**src/rtl/seg7_scan_decoder.sv**
```systemverilog
// Recovers four hex digits from a scanned, active-low 7-segment bus by waiting for stable samples.
// Optional macro SEG7_BLANK_DETECT_EN treats the all-off pattern as a blank digit instead of an error.
module seg7_scan_decoder #(
   parameter int STABLE_CYCLES = 4
) (
   input  logic        CLK,
   input  logic        RST,
   input  logic [7:0]  SEG,
   input  logic [3:0]  AN,
   output logic [15:0] DIGITS,
   output logic [3:0]  DPS,
   output logic [3:0]  VALID,
   output logic [3:0]  ERR,
   output logic        FRAME_DONE
);

   typedef enum logic [1:0] {IDLE, DWELL, HELD} state_t;

   state_t      state_q, state_d;
   logic [7:0]  cnt_q, cnt_d;
   logic [7:0]  seg_r_q;
   logic [3:0]  an_r_q;
   logic [11:0] prev_q;
   logic [15:0] digits_q;
   logic [3:0]  dps_q, valid_q, err_q, mask_q, mask_d;
   logic        frame_done_q;

   logic [3:0]  sel;
   logic [1:0]  idx;
   logic        onehot, same, last_cnt, cap, blank;
   logic [4:0]  dec;

   // Returns {legal, value} for a 7-bit active-low segment pattern.
   function automatic logic [4:0] decode(input logic [6:0] s);
      case (s)
         7'h40: decode = 5'h10;
         7'h79: decode = 5'h11;
         7'h24: decode = 5'h12;
         7'h30: decode = 5'h13;
         7'h19: decode = 5'h14;
         7'h12: decode = 5'h15;
         7'h02: decode = 5'h16;
         7'h78: decode = 5'h17;
         7'h00: decode = 5'h18;
         7'h10: decode = 5'h19;
         7'h08: decode = 5'h1A;
         7'h03: decode = 5'h1B;
         7'h46: decode = 5'h1C;
         7'h21: decode = 5'h1D;
         7'h06: decode = 5'h1E;
         7'h0E: decode = 5'h1F;
         default: decode = 5'h00;
      endcase
   endfunction

   assign sel      = ~an_r_q;
   assign onehot   = (sel != 4'h0) && ((sel & (sel - 4'd1)) == 4'h0);
   assign same     = ({seg_r_q, an_r_q} == prev_q);
   assign last_cnt = (({1'b0, cnt_q} + 9'd1) >= 9'(STABLE_CYCLES));
   assign dec      = decode(seg_r_q[6:0]);

   always_comb begin
      case (sel)
         4'b0001: idx = 2'd0;
         4'b0010: idx = 2'd1;
         4'b0100: idx = 2'd2;
         default: idx = 2'd3;
      endcase
   end

`ifdef SEG7_BLANK_DETECT_EN
   assign blank = (seg_r_q[6:0] == 7'h7F);
`else
   assign blank = 1'b0;
`endif

   always_ff @(posedge CLK) begin
      if (RST) begin
         state_q <= IDLE;
         cnt_q   <= 8'd0;
      end else begin
         state_q <= state_d;
         cnt_q   <= cnt_d;
      end
   end

   always_comb begin
      state_d = state_q;
      cnt_d   = cnt_q;
      if (!onehot) begin
         state_d = IDLE;
         cnt_d   = 8'd0;
      end else begin
         case (state_q)
            IDLE: begin
               state_d = DWELL;
               cnt_d   = 8'd1;
            end
            DWELL: begin
               if (!same) begin
                  cnt_d = 8'd1;
               end else begin
                  cnt_d = cnt_q + 8'd1;
                  if (last_cnt) state_d = HELD;
               end
            end
            HELD: begin
               if (!same) begin
                  state_d = DWELL;
                  cnt_d   = 8'd1;
               end
            end
            default: begin
               state_d = IDLE;
               cnt_d   = 8'd0;
            end
         endcase
      end
   end

   always_comb begin
      cap = (state_q == DWELL) && onehot && same && last_cnt;
   end

   // A capture on the clearing edge survives into the fresh mask.
   always_comb begin
      mask_d = (mask_q == 4'hF) ? 4'h0 : mask_q;
      if (cap) mask_d = mask_d | (4'b0001 << idx);
   end

   always_ff @(posedge CLK) begin
      if (RST) begin
         seg_r_q      <= 8'hFF;
         an_r_q       <= 4'hF;
         prev_q       <= 12'hFFF;
         digits_q     <= 16'h0000;
         dps_q        <= 4'hF;
         valid_q      <= 4'h0;
         err_q        <= 4'h0;
         mask_q       <= 4'h0;
         frame_done_q <= 1'b0;
      end else begin
         seg_r_q      <= SEG;
         an_r_q       <= AN;
         prev_q       <= {seg_r_q, an_r_q};
         mask_q       <= mask_d;
         frame_done_q <= (mask_q == 4'hF);
         if (cap) begin
            dps_q[idx] <= seg_r_q[7];
            if (blank) begin
               valid_q[idx] <= 1'b0;
               err_q[idx]   <= 1'b0;
            end else if (dec[4]) begin
               digits_q[idx*4 +: 4] <= dec[3:0];
               valid_q[idx]         <= 1'b1;
               err_q[idx]           <= 1'b0;
            end else begin
               valid_q[idx] <= 1'b0;
               err_q[idx]   <= 1'b1;
            end
         end
      end
   end

   assign DIGITS     = digits_q;
   assign DPS        = dps_q;
   assign VALID      = valid_q;
   assign ERR        = err_q;
   assign FRAME_DONE = frame_done_q;

endmodule

```
**config.mk**
```make
export PLATFORM = asap7
export DESIGN_NAME = seg7_scan_decoder
export DESIGN_NICKNAME = d
export VERILOG_FILES = /design/src/rtl/seg7_scan_decoder.sv
export SDC_FILE = /design/constraint.sdc
export NUM_CORES = 1
export LEC_CHECK = 0
export BUFFER_PORTS_ARGS = -buffer_cell BUFx2_ASAP7_75t_R
export CAP_MARGIN = 25
export CORE_UTILIZATION = 55
export CORNER = TC
export CTS_CLUSTER_SIZE = 24
export DETAILED_ROUTE_END_ITERATION = 7
export PLACE_DENSITY = 0.77
export SYNTH_ARGS = -nofsm -noshare
export SYNTH_HDL_FRONTEND = slang
export SYNTH_SLANG_ARGS = --single-unit
```
**constraint.sdc**
```tcl
# times in ps, capacitances in fF
create_clock -name CLK -period 840 [get_ports CLK]
set_input_delay 126 -clock CLK [delete_from_list [all_inputs] [get_ports CLK]]
set_output_delay 126 -clock CLK [all_outputs]
set_load 2 [all_outputs]
```
==> summary.txt, run 1 <==
RR Startpoint -> seg_r_q[4]$_SDFF_PP1_
Nets -> 433
Worst-Margin Slew -> 255.4 ps
root buffer cell -> BUFx2
hold buffer count at cts -> 0
drt drc -> 0
area share of the largest cell type after synthesis -> 37.60%
chip width -> 11.72 um
leakage -> 50.95 nW
Syn-to-layout area delta -> 8.783%
Longest Clk Path Bufs -> 2
chip height -> 11.72 um
origin of the worst setup path -> RST
starting density of the core -> 56.89%
M4 WL post-DR -> 73 um
top_reg_cell synth -> DFFHQNx1
Worst path max stage delay -> 144 ps
mapped cell area -> 51.96 um^2
Worst-Skew Late Latency -> 63 ps
Max Cap Viol -> 0
Slew headroom -> 20.20%
Synth area leader -> DFFHQNx1
# setup viols final -> 0
post-DP HPWL -> 619.4 um
detailed router's first-iteration violation count -> 97
vias in the first global route -> 3079
CTS HTree Levels -> 3
DR vias/cell -> 6.717
top cells by area, synth -> DFFHQNx1 38%, AOI211x1 5.7%, INVx1 4.5%, NAND2x1 4.2%, AND3x1 4.0%
RSZ-0062 raised after global routing -> false
Critical Path Slowest Stage Cell -> INVx1
critical path's top delay family -> buffers and inverters
clk_skew -> 6.398 ps
TritonCTS clock tree -> built
gr usage total -> 7.597%
share of cells above drive strength 1 -> 35.38%
syn_nets -> 401
synth unique cells -> 39
Post-Syn Area per Cell -> 0.1343 um^2
Routed WL -> 835 um
synthesis-stage register bit count -> 67
pin count of the biggest net entering global routing -> 38
Gate Count Post-Synth -> 387
FFs w/ async S/R, synth -> 0%
post-CTS setup buffers -> 0
fmax -> 2249 MHz
WL M2 -> 345 um
CP Launch Type -> input port
Antenna Nets Post-Route -> 0
Final Hold Fails -> 0
I/O pin cnt -> 43
grt ovf -> 0
critical path cell sequence -> BUFx2 -> INVx1 -> AND2x2 -> OA31x2 -> OA211x2 -> AO21x1
routed vias -> 3318
crit path buf inv count -> 2
Peak VDD IR -> 0.001480 V
port bufs -> 42
CTS resizes -> 0
die area -> 137.4 um^2
crit path kind -> input port to flip-flop
first-pass GRT wire length -> 1.363 mm
setup TNS -> 0 ps
DR WL M3 -> 393 um
Total Power -> 0.1784 mW
largest fanout on the critical path -> 37
Reg clk slew, reported paths -> 30 ps
Worst EP required -> 901 ps
fin crit period -> 444.6 ps
top-count cell post-synth -> DFFHQNx1
placed cell areas -> 54.84 um^2
crit path DAT -> 505 ps
most frequent cells after synthesis -> 67 x DFFHQNx1, 53 x INVx1, 25 x NAND2x1
crit end category -> flip-flop
Syn. warnings -> 1
WL per Instance -> 1.690 um
Pwr Density -> 3155 nW/um^2
hold path startpoint -> VALID[3]$_SDFFE_PP0P_
post-synthesis sequential area ratio -> 37.60%
# rows -> 35
worst hold path class -> flip-flop to flip-flop
Clock Sink Count -> 67
Min Hold Slack -> 58.66 ps
post-layout instance area -> 56.53 um^2
status -> finished, final reports clean
Max Slew Vio Count -> 0
TritonRoute pass-1 iters -> 3
total CTS buffers -> 9
GP Congestion -> 0.5212
# diodes -> 0
Core Region -> 91.34 um^2
Final Util -> 61.88%
period utilization -> 52.93%
[layout make-up]
type                    count  area, um^2
repair buffers             42       3.062
inverters                  53       2.318
fillers                   466       34.82
clock inverters             2      0.1750
multi-input cells         246       27.88
well taps                  70       2.041
clock buffers              14       1.516
flip-flops and latches     67       19.54
[worst paths after layout]
path,end,slack [ps],cells after the start
setup / recovery,DIGITS[8]$_SDFFE_PP0P_,395,6
hold / removal,VALID[3]$_SDFFE_PP0P_,59,1
setup reg to reg,DIGITS[1]$_SDFFE_PP0P_,467,6
hold reg to reg,VALID[3]$_SDFFE_PP0P_,59,1
[power breakdown]
group          total (mW)  internal (mW)  switching (mW)
combinational      0.0135        0.00668         0.00676
clock              0.0658         0.0321          0.0337
sequential         0.0990         0.0950         0.00406
total               0.178          0.134          0.0446
[registers in the layout (all words and copies together) (netlist names), 4 cells and up]
| signal | cells |
|---|---|
| mask_q | 4 |
| cnt_q | 8 |
| ERR | 4 |
| prev_q | 12 |
| DIGITS | 16 |
| seg_r_q | 8 |
| DPS | 4 |
| an_r_q | 4 |
| VALID | 4 |
[per-stage QoR]
step	worst slack, ps	std cells
2_1_floorplan	521.6	387
3_3_place_gp	335.2	478
3_5_place_dp	328.3	478
4_1_cts	396.7	494
5_1_grt	386.4	494
6_report	395.4	494
[cell families after synthesis]
kind of cell,after synthesis,synth area share [%]
simple gates,149,29.21
compound gates,80,19.02
buf+inv,74,8.754
flops,67,37.60
xor+xnor,17,5.415
[layer usage]
layer	GRT usage, %	part of all wire [%]	vias up
M4	2.822	8.7	25
M6	0	0	0
M5	2.404	2.6	0
M7	0	0	-
M1	-	-	1370
M3	14.62	47	145
M2	17.32	41	1778
[cell usage in the layout (no fill, tap or decap), types with 2 or more instances in the layout]
| cell | instances |
|---|---|
| AND2x2 | 12 |
| AND3x1 | 24 |
| AND3x4 | 2 |
| AND4x1 | 9 |
| AND4x2 | 5 |
| AND5x1 | 5 |
| AND5x2 | 3 |
| AO21x1 | 20 |
| AO21x2 | 4 |
| AO221x1 | 2 |
| AO22x1 | 3 |
| AO22x2 | 2 |
| AOI211x1 | 17 |
| BUFx2 | 54 |
| DFFHQNx1 | 67 |
| INVx1 | 53 |
| NAND2x1 | 25 |
| NAND3x2 | 2 |
| NOR2x1 | 22 |
| NOR3x1 | 2 |
| OA211x2 | 6 |
| OA21x2 | 19 |
| OA31x2 | 2 |
| OAI21x1 | 3 |
| OR2x2 | 20 |
| OR3x1 | 7 |
| OR4x1 | 5 |
| OR4x2 | 2 |
| OR5x1 | 2 |
| XNOR2x1 | 6 |
| XNOR2x2 | 6 |
| XOR2x2 | 5 |
[worst reg2reg max path: cells and delay by family, from the launching register on]
family | cells | stage delay (ps)
and+or+nand+nor | 3 | 149
DFF | 1 | 107
AOI/OAI and AO/OA | 2 | 57
xor gates and xnor gates | 1 | 45
No activity file was read; power rests on OpenSTA's default activity.
==> inputs of run 2 (changes only) <==
==> constraint.sdc (replaced) <==
# times in ps, capacitances in fF
create_clock -name CLK -period 461 [get_ports CLK]
set_input_delay 69.15 -clock CLK [delete_from_list [all_inputs] [get_ports CLK]]
set_output_delay 69.15 -clock CLK [all_outputs]
set_load 2 [all_outputs]
==> summary.txt, run 2 (synthesis results as in run 1) <==
Min Hold Slack -> 22.52 ps
commonest non-fill, non-tap cells in the layout -> 67 x DFFHQNx1, 53 x INVx1, 52 x BUFx2
share of cells above drive strength 1 -> 35.68%
# rows -> 35
crit path DAT -> 410 ps
fmax -> 2751 MHz
period utilization -> 78.86%
CP Launch Type -> flip-flop
Reg clk slew, reported paths -> 35 ps
critical path's top delay family -> simple AND/OR/NAND/NOR gates
root buffer cell -> BUFx2
I/O pin cnt -> 43
drt drc -> 0
worst hold path class -> input port to flip-flop
Worst EP required -> 507 ps
routed vias -> 3374
number of flip-flops under the largest register name -> 16
hold buffer count at cts -> 0
chip width -> 11.72 um
Core Region -> 91.34 um^2
Worst-Margin Slew -> 111.1 ps
starting density of the core -> 56.89%
Syn-to-layout area delta -> 8.698%
crit path kind -> flip-flop to flip-flop
Worst path max stage delay -> 102 ps
Max Cap Viol -> 0
fin crit period -> 363.5 ps
Critical Path Slowest Stage Cell -> DFFHQNx1
DR vias/cell -> 6.802
CTS HTree Levels -> 3
status -> finished, final reports clean
Clock Sink Count -> 67
CTS resizes -> 0
placed cell areas -> 55.01 um^2
gr usage total -> 7.731%
Peak VDD IR -> 0.001685 V
detailed router's first-iteration violation count -> 96
total CTS buffers -> 9
crit path buf inv count -> 0
Longest Clk Path Bufs -> 2
Slew headroom -> 65.28%
clk_skew -> 6.722 ps
critical path cell sequence -> XNOR2x2 -> AND4x2 -> AND5x2 -> NAND3x1 -> AO21x1 -> AOI211x1
# setup viols final -> 0
Nets -> 435
TritonCTS clock tree -> built
Pwr Density -> 5549 nW/um^2
largest fanout on the critical path -> 13
GP Congestion -> 0.5435
post-CTS setup buffers -> 0
Filler cells -> 494
crit end category -> flip-flop
Max Slew Vio Count -> 0
Worst-Skew Late Latency -> 64 ps
first-pass GRT wire length -> 1.387 mm
TritonRoute pass-1 iters -> 3
pin count of the biggest net entering global routing -> 37
# diodes -> 0
port bufs -> 42
grt ovf -> 0
post-layout instance area -> 56.48 um^2
Final Hold Fails -> 0
setup TNS -> 0 ps
Routed WL -> 857 um
post-DP HPWL -> 649.4 um
chip height -> 11.72 um
vias in the first global route -> 3036
die area -> 137.4 um^2
Antenna Nets Post-Route -> 0
most common cell after layout, fill and taps aside -> DFFHQNx1
leakage -> 50.77 nW
WL per Instance -> 1.728 um
RSZ-0062 raised after global routing -> false
[run 2: layout make-up]
class | count | area (um^2) | area share, %
Clock buffer | 13 | 1.254 | 2.220
Clock inverter | 3 | 0.2187 | 0.3872
Inverter | 53 | 2.318 | 4.104
Multi-Input combinational cell | 246 | 27.88 | 49.35
Sequential cell | 67 | 19.54 | 34.59
Tap cell | 70 | 2.041 | 3.614
Timing Repair Buffer | 44 | 3.237 | 5.731
[run 2: worst paths after layout]
path / start / to / slack [ps] / depth (start not counted)
setup / recovery: seg_r_q[4]$_SDFF_PP1_ / DIGITS[1]$_SDFFE_PP0P_ / 97 / 6
hold / removal: SEG[6] / seg_r_q[6]$_SDFF_PP1_ / 23 / 2
setup reg to reg: seg_r_q[4]$_SDFF_PP1_ / DIGITS[1]$_SDFFE_PP0P_ / 97 / 6
hold reg to reg: VALID[1]$_SDFFE_PP0P_ / VALID[1]$_SDFFE_PP0P_ / 58 / 1
[run 2: per-layer routing]
| layer | GRT usage [%] | wire, um | vias up |
|---|---|---|---|
| M7 | 0 | 0 | - |
| M6 | 0 | 0 | 0 |
| M5 | 2.495 | 20 | 0 |
| M4 | 2.587 | 73 | 23 |
| M3 | 15.07 | 409 | 172 |
| M2 | 17.61 | 353 | 1804 |
| M1 | - | - | 1375 |
[run 2: where the power goes]
| part | internal (mW) | switching, mW | total (mW) | leakage [nW] |
|---|---|---|---|---|
| Sequential | 0.173 | 0.00717 | 0.180 | 14.7 |
| Clock | 0.0462 | 0.0617 | 0.108 | 1.66 |
| Combinational | 0.0124 | 0.0128 | 0.0252 | 34.4 |
[run 2: worst register-to-register path: stages, from the launching register on]
cell	delay [ps]
DFFHQNx1	102
XNOR2x2	44
AND4x2	45
AND5x2	70
NAND3x1	31
AO21x1	39
AOI211x1	17
[run 2: through the flow]
stage                     worst slack, ps  total power, mW  std cells  util (%)
final                               97.46           0.3134        496     61.84
after global routing                89.40           0.3210        496     61.84
after CTS                           99.55           0.3141        496     61.84
after detailed placement            103.2           0.2128        480     60.22
after floorplan                     156.0           0.2115        387         -
after global placement              112.5           0.2124        480     60.22
==> inputs of run 3 (changes only) <==
==> constraint.sdc (replaced) <==
# times in ps, capacitances in fF
create_clock -name CLK -period 360 [get_ports CLK]
set_input_delay 54 -clock CLK [delete_from_list [all_inputs] [get_ports CLK]]
set_output_delay 54 -clock CLK [all_outputs]
set_load 2 [all_outputs]
==> summary.txt, run 3 (synthesis results as in run 1) <==
first-pass GRT wire length -> 1.448 mm
Max Cap Viol -> 0
share of cells above drive strength 1 -> 37.87%
CP Launch Type -> flip-flop
root buffer cell -> BUFx2
Worst-Margin Slew -> 112.8 ps
# rows -> 35
grt ovf -> 0
pin count of the biggest net entering global routing -> 37
Worst EP required -> 412 ps
crit end category -> flip-flop
Core Region -> 91.34 um^2
CTS resizes -> 0
detailed router's first-iteration violation count -> 114
period utilization -> 94.16%
hold buffer count at cts -> 0
port bufs -> 42
crit path DAT -> 391 ps
Max Slew Vio Count -> 0
final std cells w/o fill -> 511
Reg clk slew, reported paths -> 34 ps
sequential share of power -> 50.9%
DR vias/cell -> 6.556
Clock power frac -> 40.1%
worst hold path class -> input port to flip-flop
crit path kind -> flip-flop to flip-flop
GP Congestion -> 0.5577
Cell Int Power -> 0.3400 mW
TritonCTS clock tree -> built
total CTS buffers -> 9
RR Startpoint -> seg_r_q[5]$_SDFF_PP1_
post-CTS setup buffers -> 0
# diodes -> 0
# setup viols final -> 0
leakage -> 54.16 nW
number of flip-flops under the largest register name -> 16
vias in the first global route -> 3296
chip height -> 11.72 um
WL per Instance -> 1.699 um
most common cell after layout, fill and taps aside -> DFFHQNx1
Slew headroom -> 64.74%
Clock Sink Count -> 67
Routed WL -> 868 um
largest fanout on the critical path -> 11
clk_skew -> 6.490 ps
setup TNS -> 0 ps
P_sw -> 0.1046 mW
Worst path max stage delay -> 93 ps
Filler cells -> 463
Antenna Nets Post-Route -> 0
routed vias -> 3350
placed cells -> 496
die area -> 137.4 um^2
commonest non-fill, non-tap cells in the layout -> 67 x DFFHQNx1, 53 x INVx1, 51 x BUFx2
Nets -> 451
Peak VDD IR -> 0.003130 V
Critical Path Slowest Stage Cell -> DFFHQNx1
Longest Clk Path Bufs -> 2
combinational share of power -> 9.0%
fmax -> 2950 MHz
critical path's top delay family -> simple AND/OR/NAND/NOR gates
Final Hold Fails -> 0
fin crit period -> 339.0 ps
Worst-Skew Late Latency -> 63 ps
critical path cell sequence -> XNOR2x1 -> AND4x2 -> AND5x2 -> AND5x1 -> AO21x1 -> AND2x4
sw frac -> 23.53%
hold path startpoint -> SEG[6]
origin of the worst setup path -> seg_r_q[5]$_SDFF_PP1_
I/O pin cnt -> 43
drt drc -> 0
Pwr Density -> 7607 nW/um^2
gr usage total -> 8.025%
crit path buf inv count -> 0
RSZ-0062 raised after global routing -> false
chip width -> 11.72 um
status -> finished, final reports clean
TritonRoute pass-1 iters -> 3
Syn-to-layout area delta -> 12.49%
starting density of the core -> 56.89%
post-DP HPWL -> 667.7 um
CTS HTree Levels -> 3
-- run 3: cell type report --
class / count / area [um^2] / share of cell area (%)
well taps: 70 / 2.041 / 3.492
clock inverters: 1 / 0.07290 / 0.1247
clock buffers: 14 / 1.910 / 3.268
inverters: 53 / 2.318 / 3.966
multi-input cells: 246 / 27.88 / 47.69
repair buffers: 60 / 4.695 / 8.032
flip-flops and latches: 67 / 19.54 / 33.42
-- run 3: per-layer routing --
metal | global-route usage, % | up-vias | share of wire (%) | routed length, um
M6 | 0 | 0 | 0 | 0
M4 | 2.263 | 22 | 7.0 | 61
M2 | 17.77 | 1786 | 42 | 362
M5 | 2.435 | 0 | 2.3 | 20
M1 | - | 1405 | - | -
M3 | 16.51 | 137 | 49 | 424
M7 | 0 | - | 0 | 0
-- run 3: worst reg2reg max path, stage by stage (launching register included) --
cell and delay, ps:
DFFHQNx1 93, XNOR2x1 35, AND4x2 45, AND5x2 68, AND5x1 49, AO21x1 19
AND2x4 19
-- run 3: path summary, 6_finish.rpt --
path,endpoint,slack [ps],cells past startpoint
setup / recovery,cnt_q[4]$_SDFFE_PP0P_,21,6
hold / removal,seg_r_q[6]$_SDFF_PP1_,7,2
setup reg to reg,cnt_q[4]$_SDFFE_PP0P_,21,6
hold reg to reg,prev_q[10]$_SDFF_PP1_,58,1
-- run 3: per-stage QoR --
| step | hold WS (ps) | setup slack (ps) | util, % | power, mW | cell area (um^2) |
|---|---|---|---|---|---|
| 2_1_floorplan | 56.63 | 55.01 | - | 0.2708 | 51.96 |
| 3_3_place_gp | 57.71 | 32.39 | 61.82 | 0.2753 | 56.47 |
| 3_5_place_dp | 58.86 | 29.60 | 61.82 | 0.2759 | 56.47 |
| 4_1_cts | 6.322 | 24.49 | 63.99 | 0.4452 | 58.45 |
| 5_1_grt | 2.698 | 11.04 | 63.99 | 0.4534 | 58.45 |
| 6_report | 6.879 | 21.02 | 63.99 | 0.4446 | 58.45 |
-- run 3: power groups by stage --
stage                     registers (mW)  logic [mW]  clock network [mW]
after floorplan                    0.234      0.0364                   0
after global placement             0.236      0.0394                   0
after detailed placement           0.236      0.0398                   0
after CTS                          0.226      0.0399               0.179
after global routing               0.227      0.0418               0.185
final                              0.226      0.0399               0.178
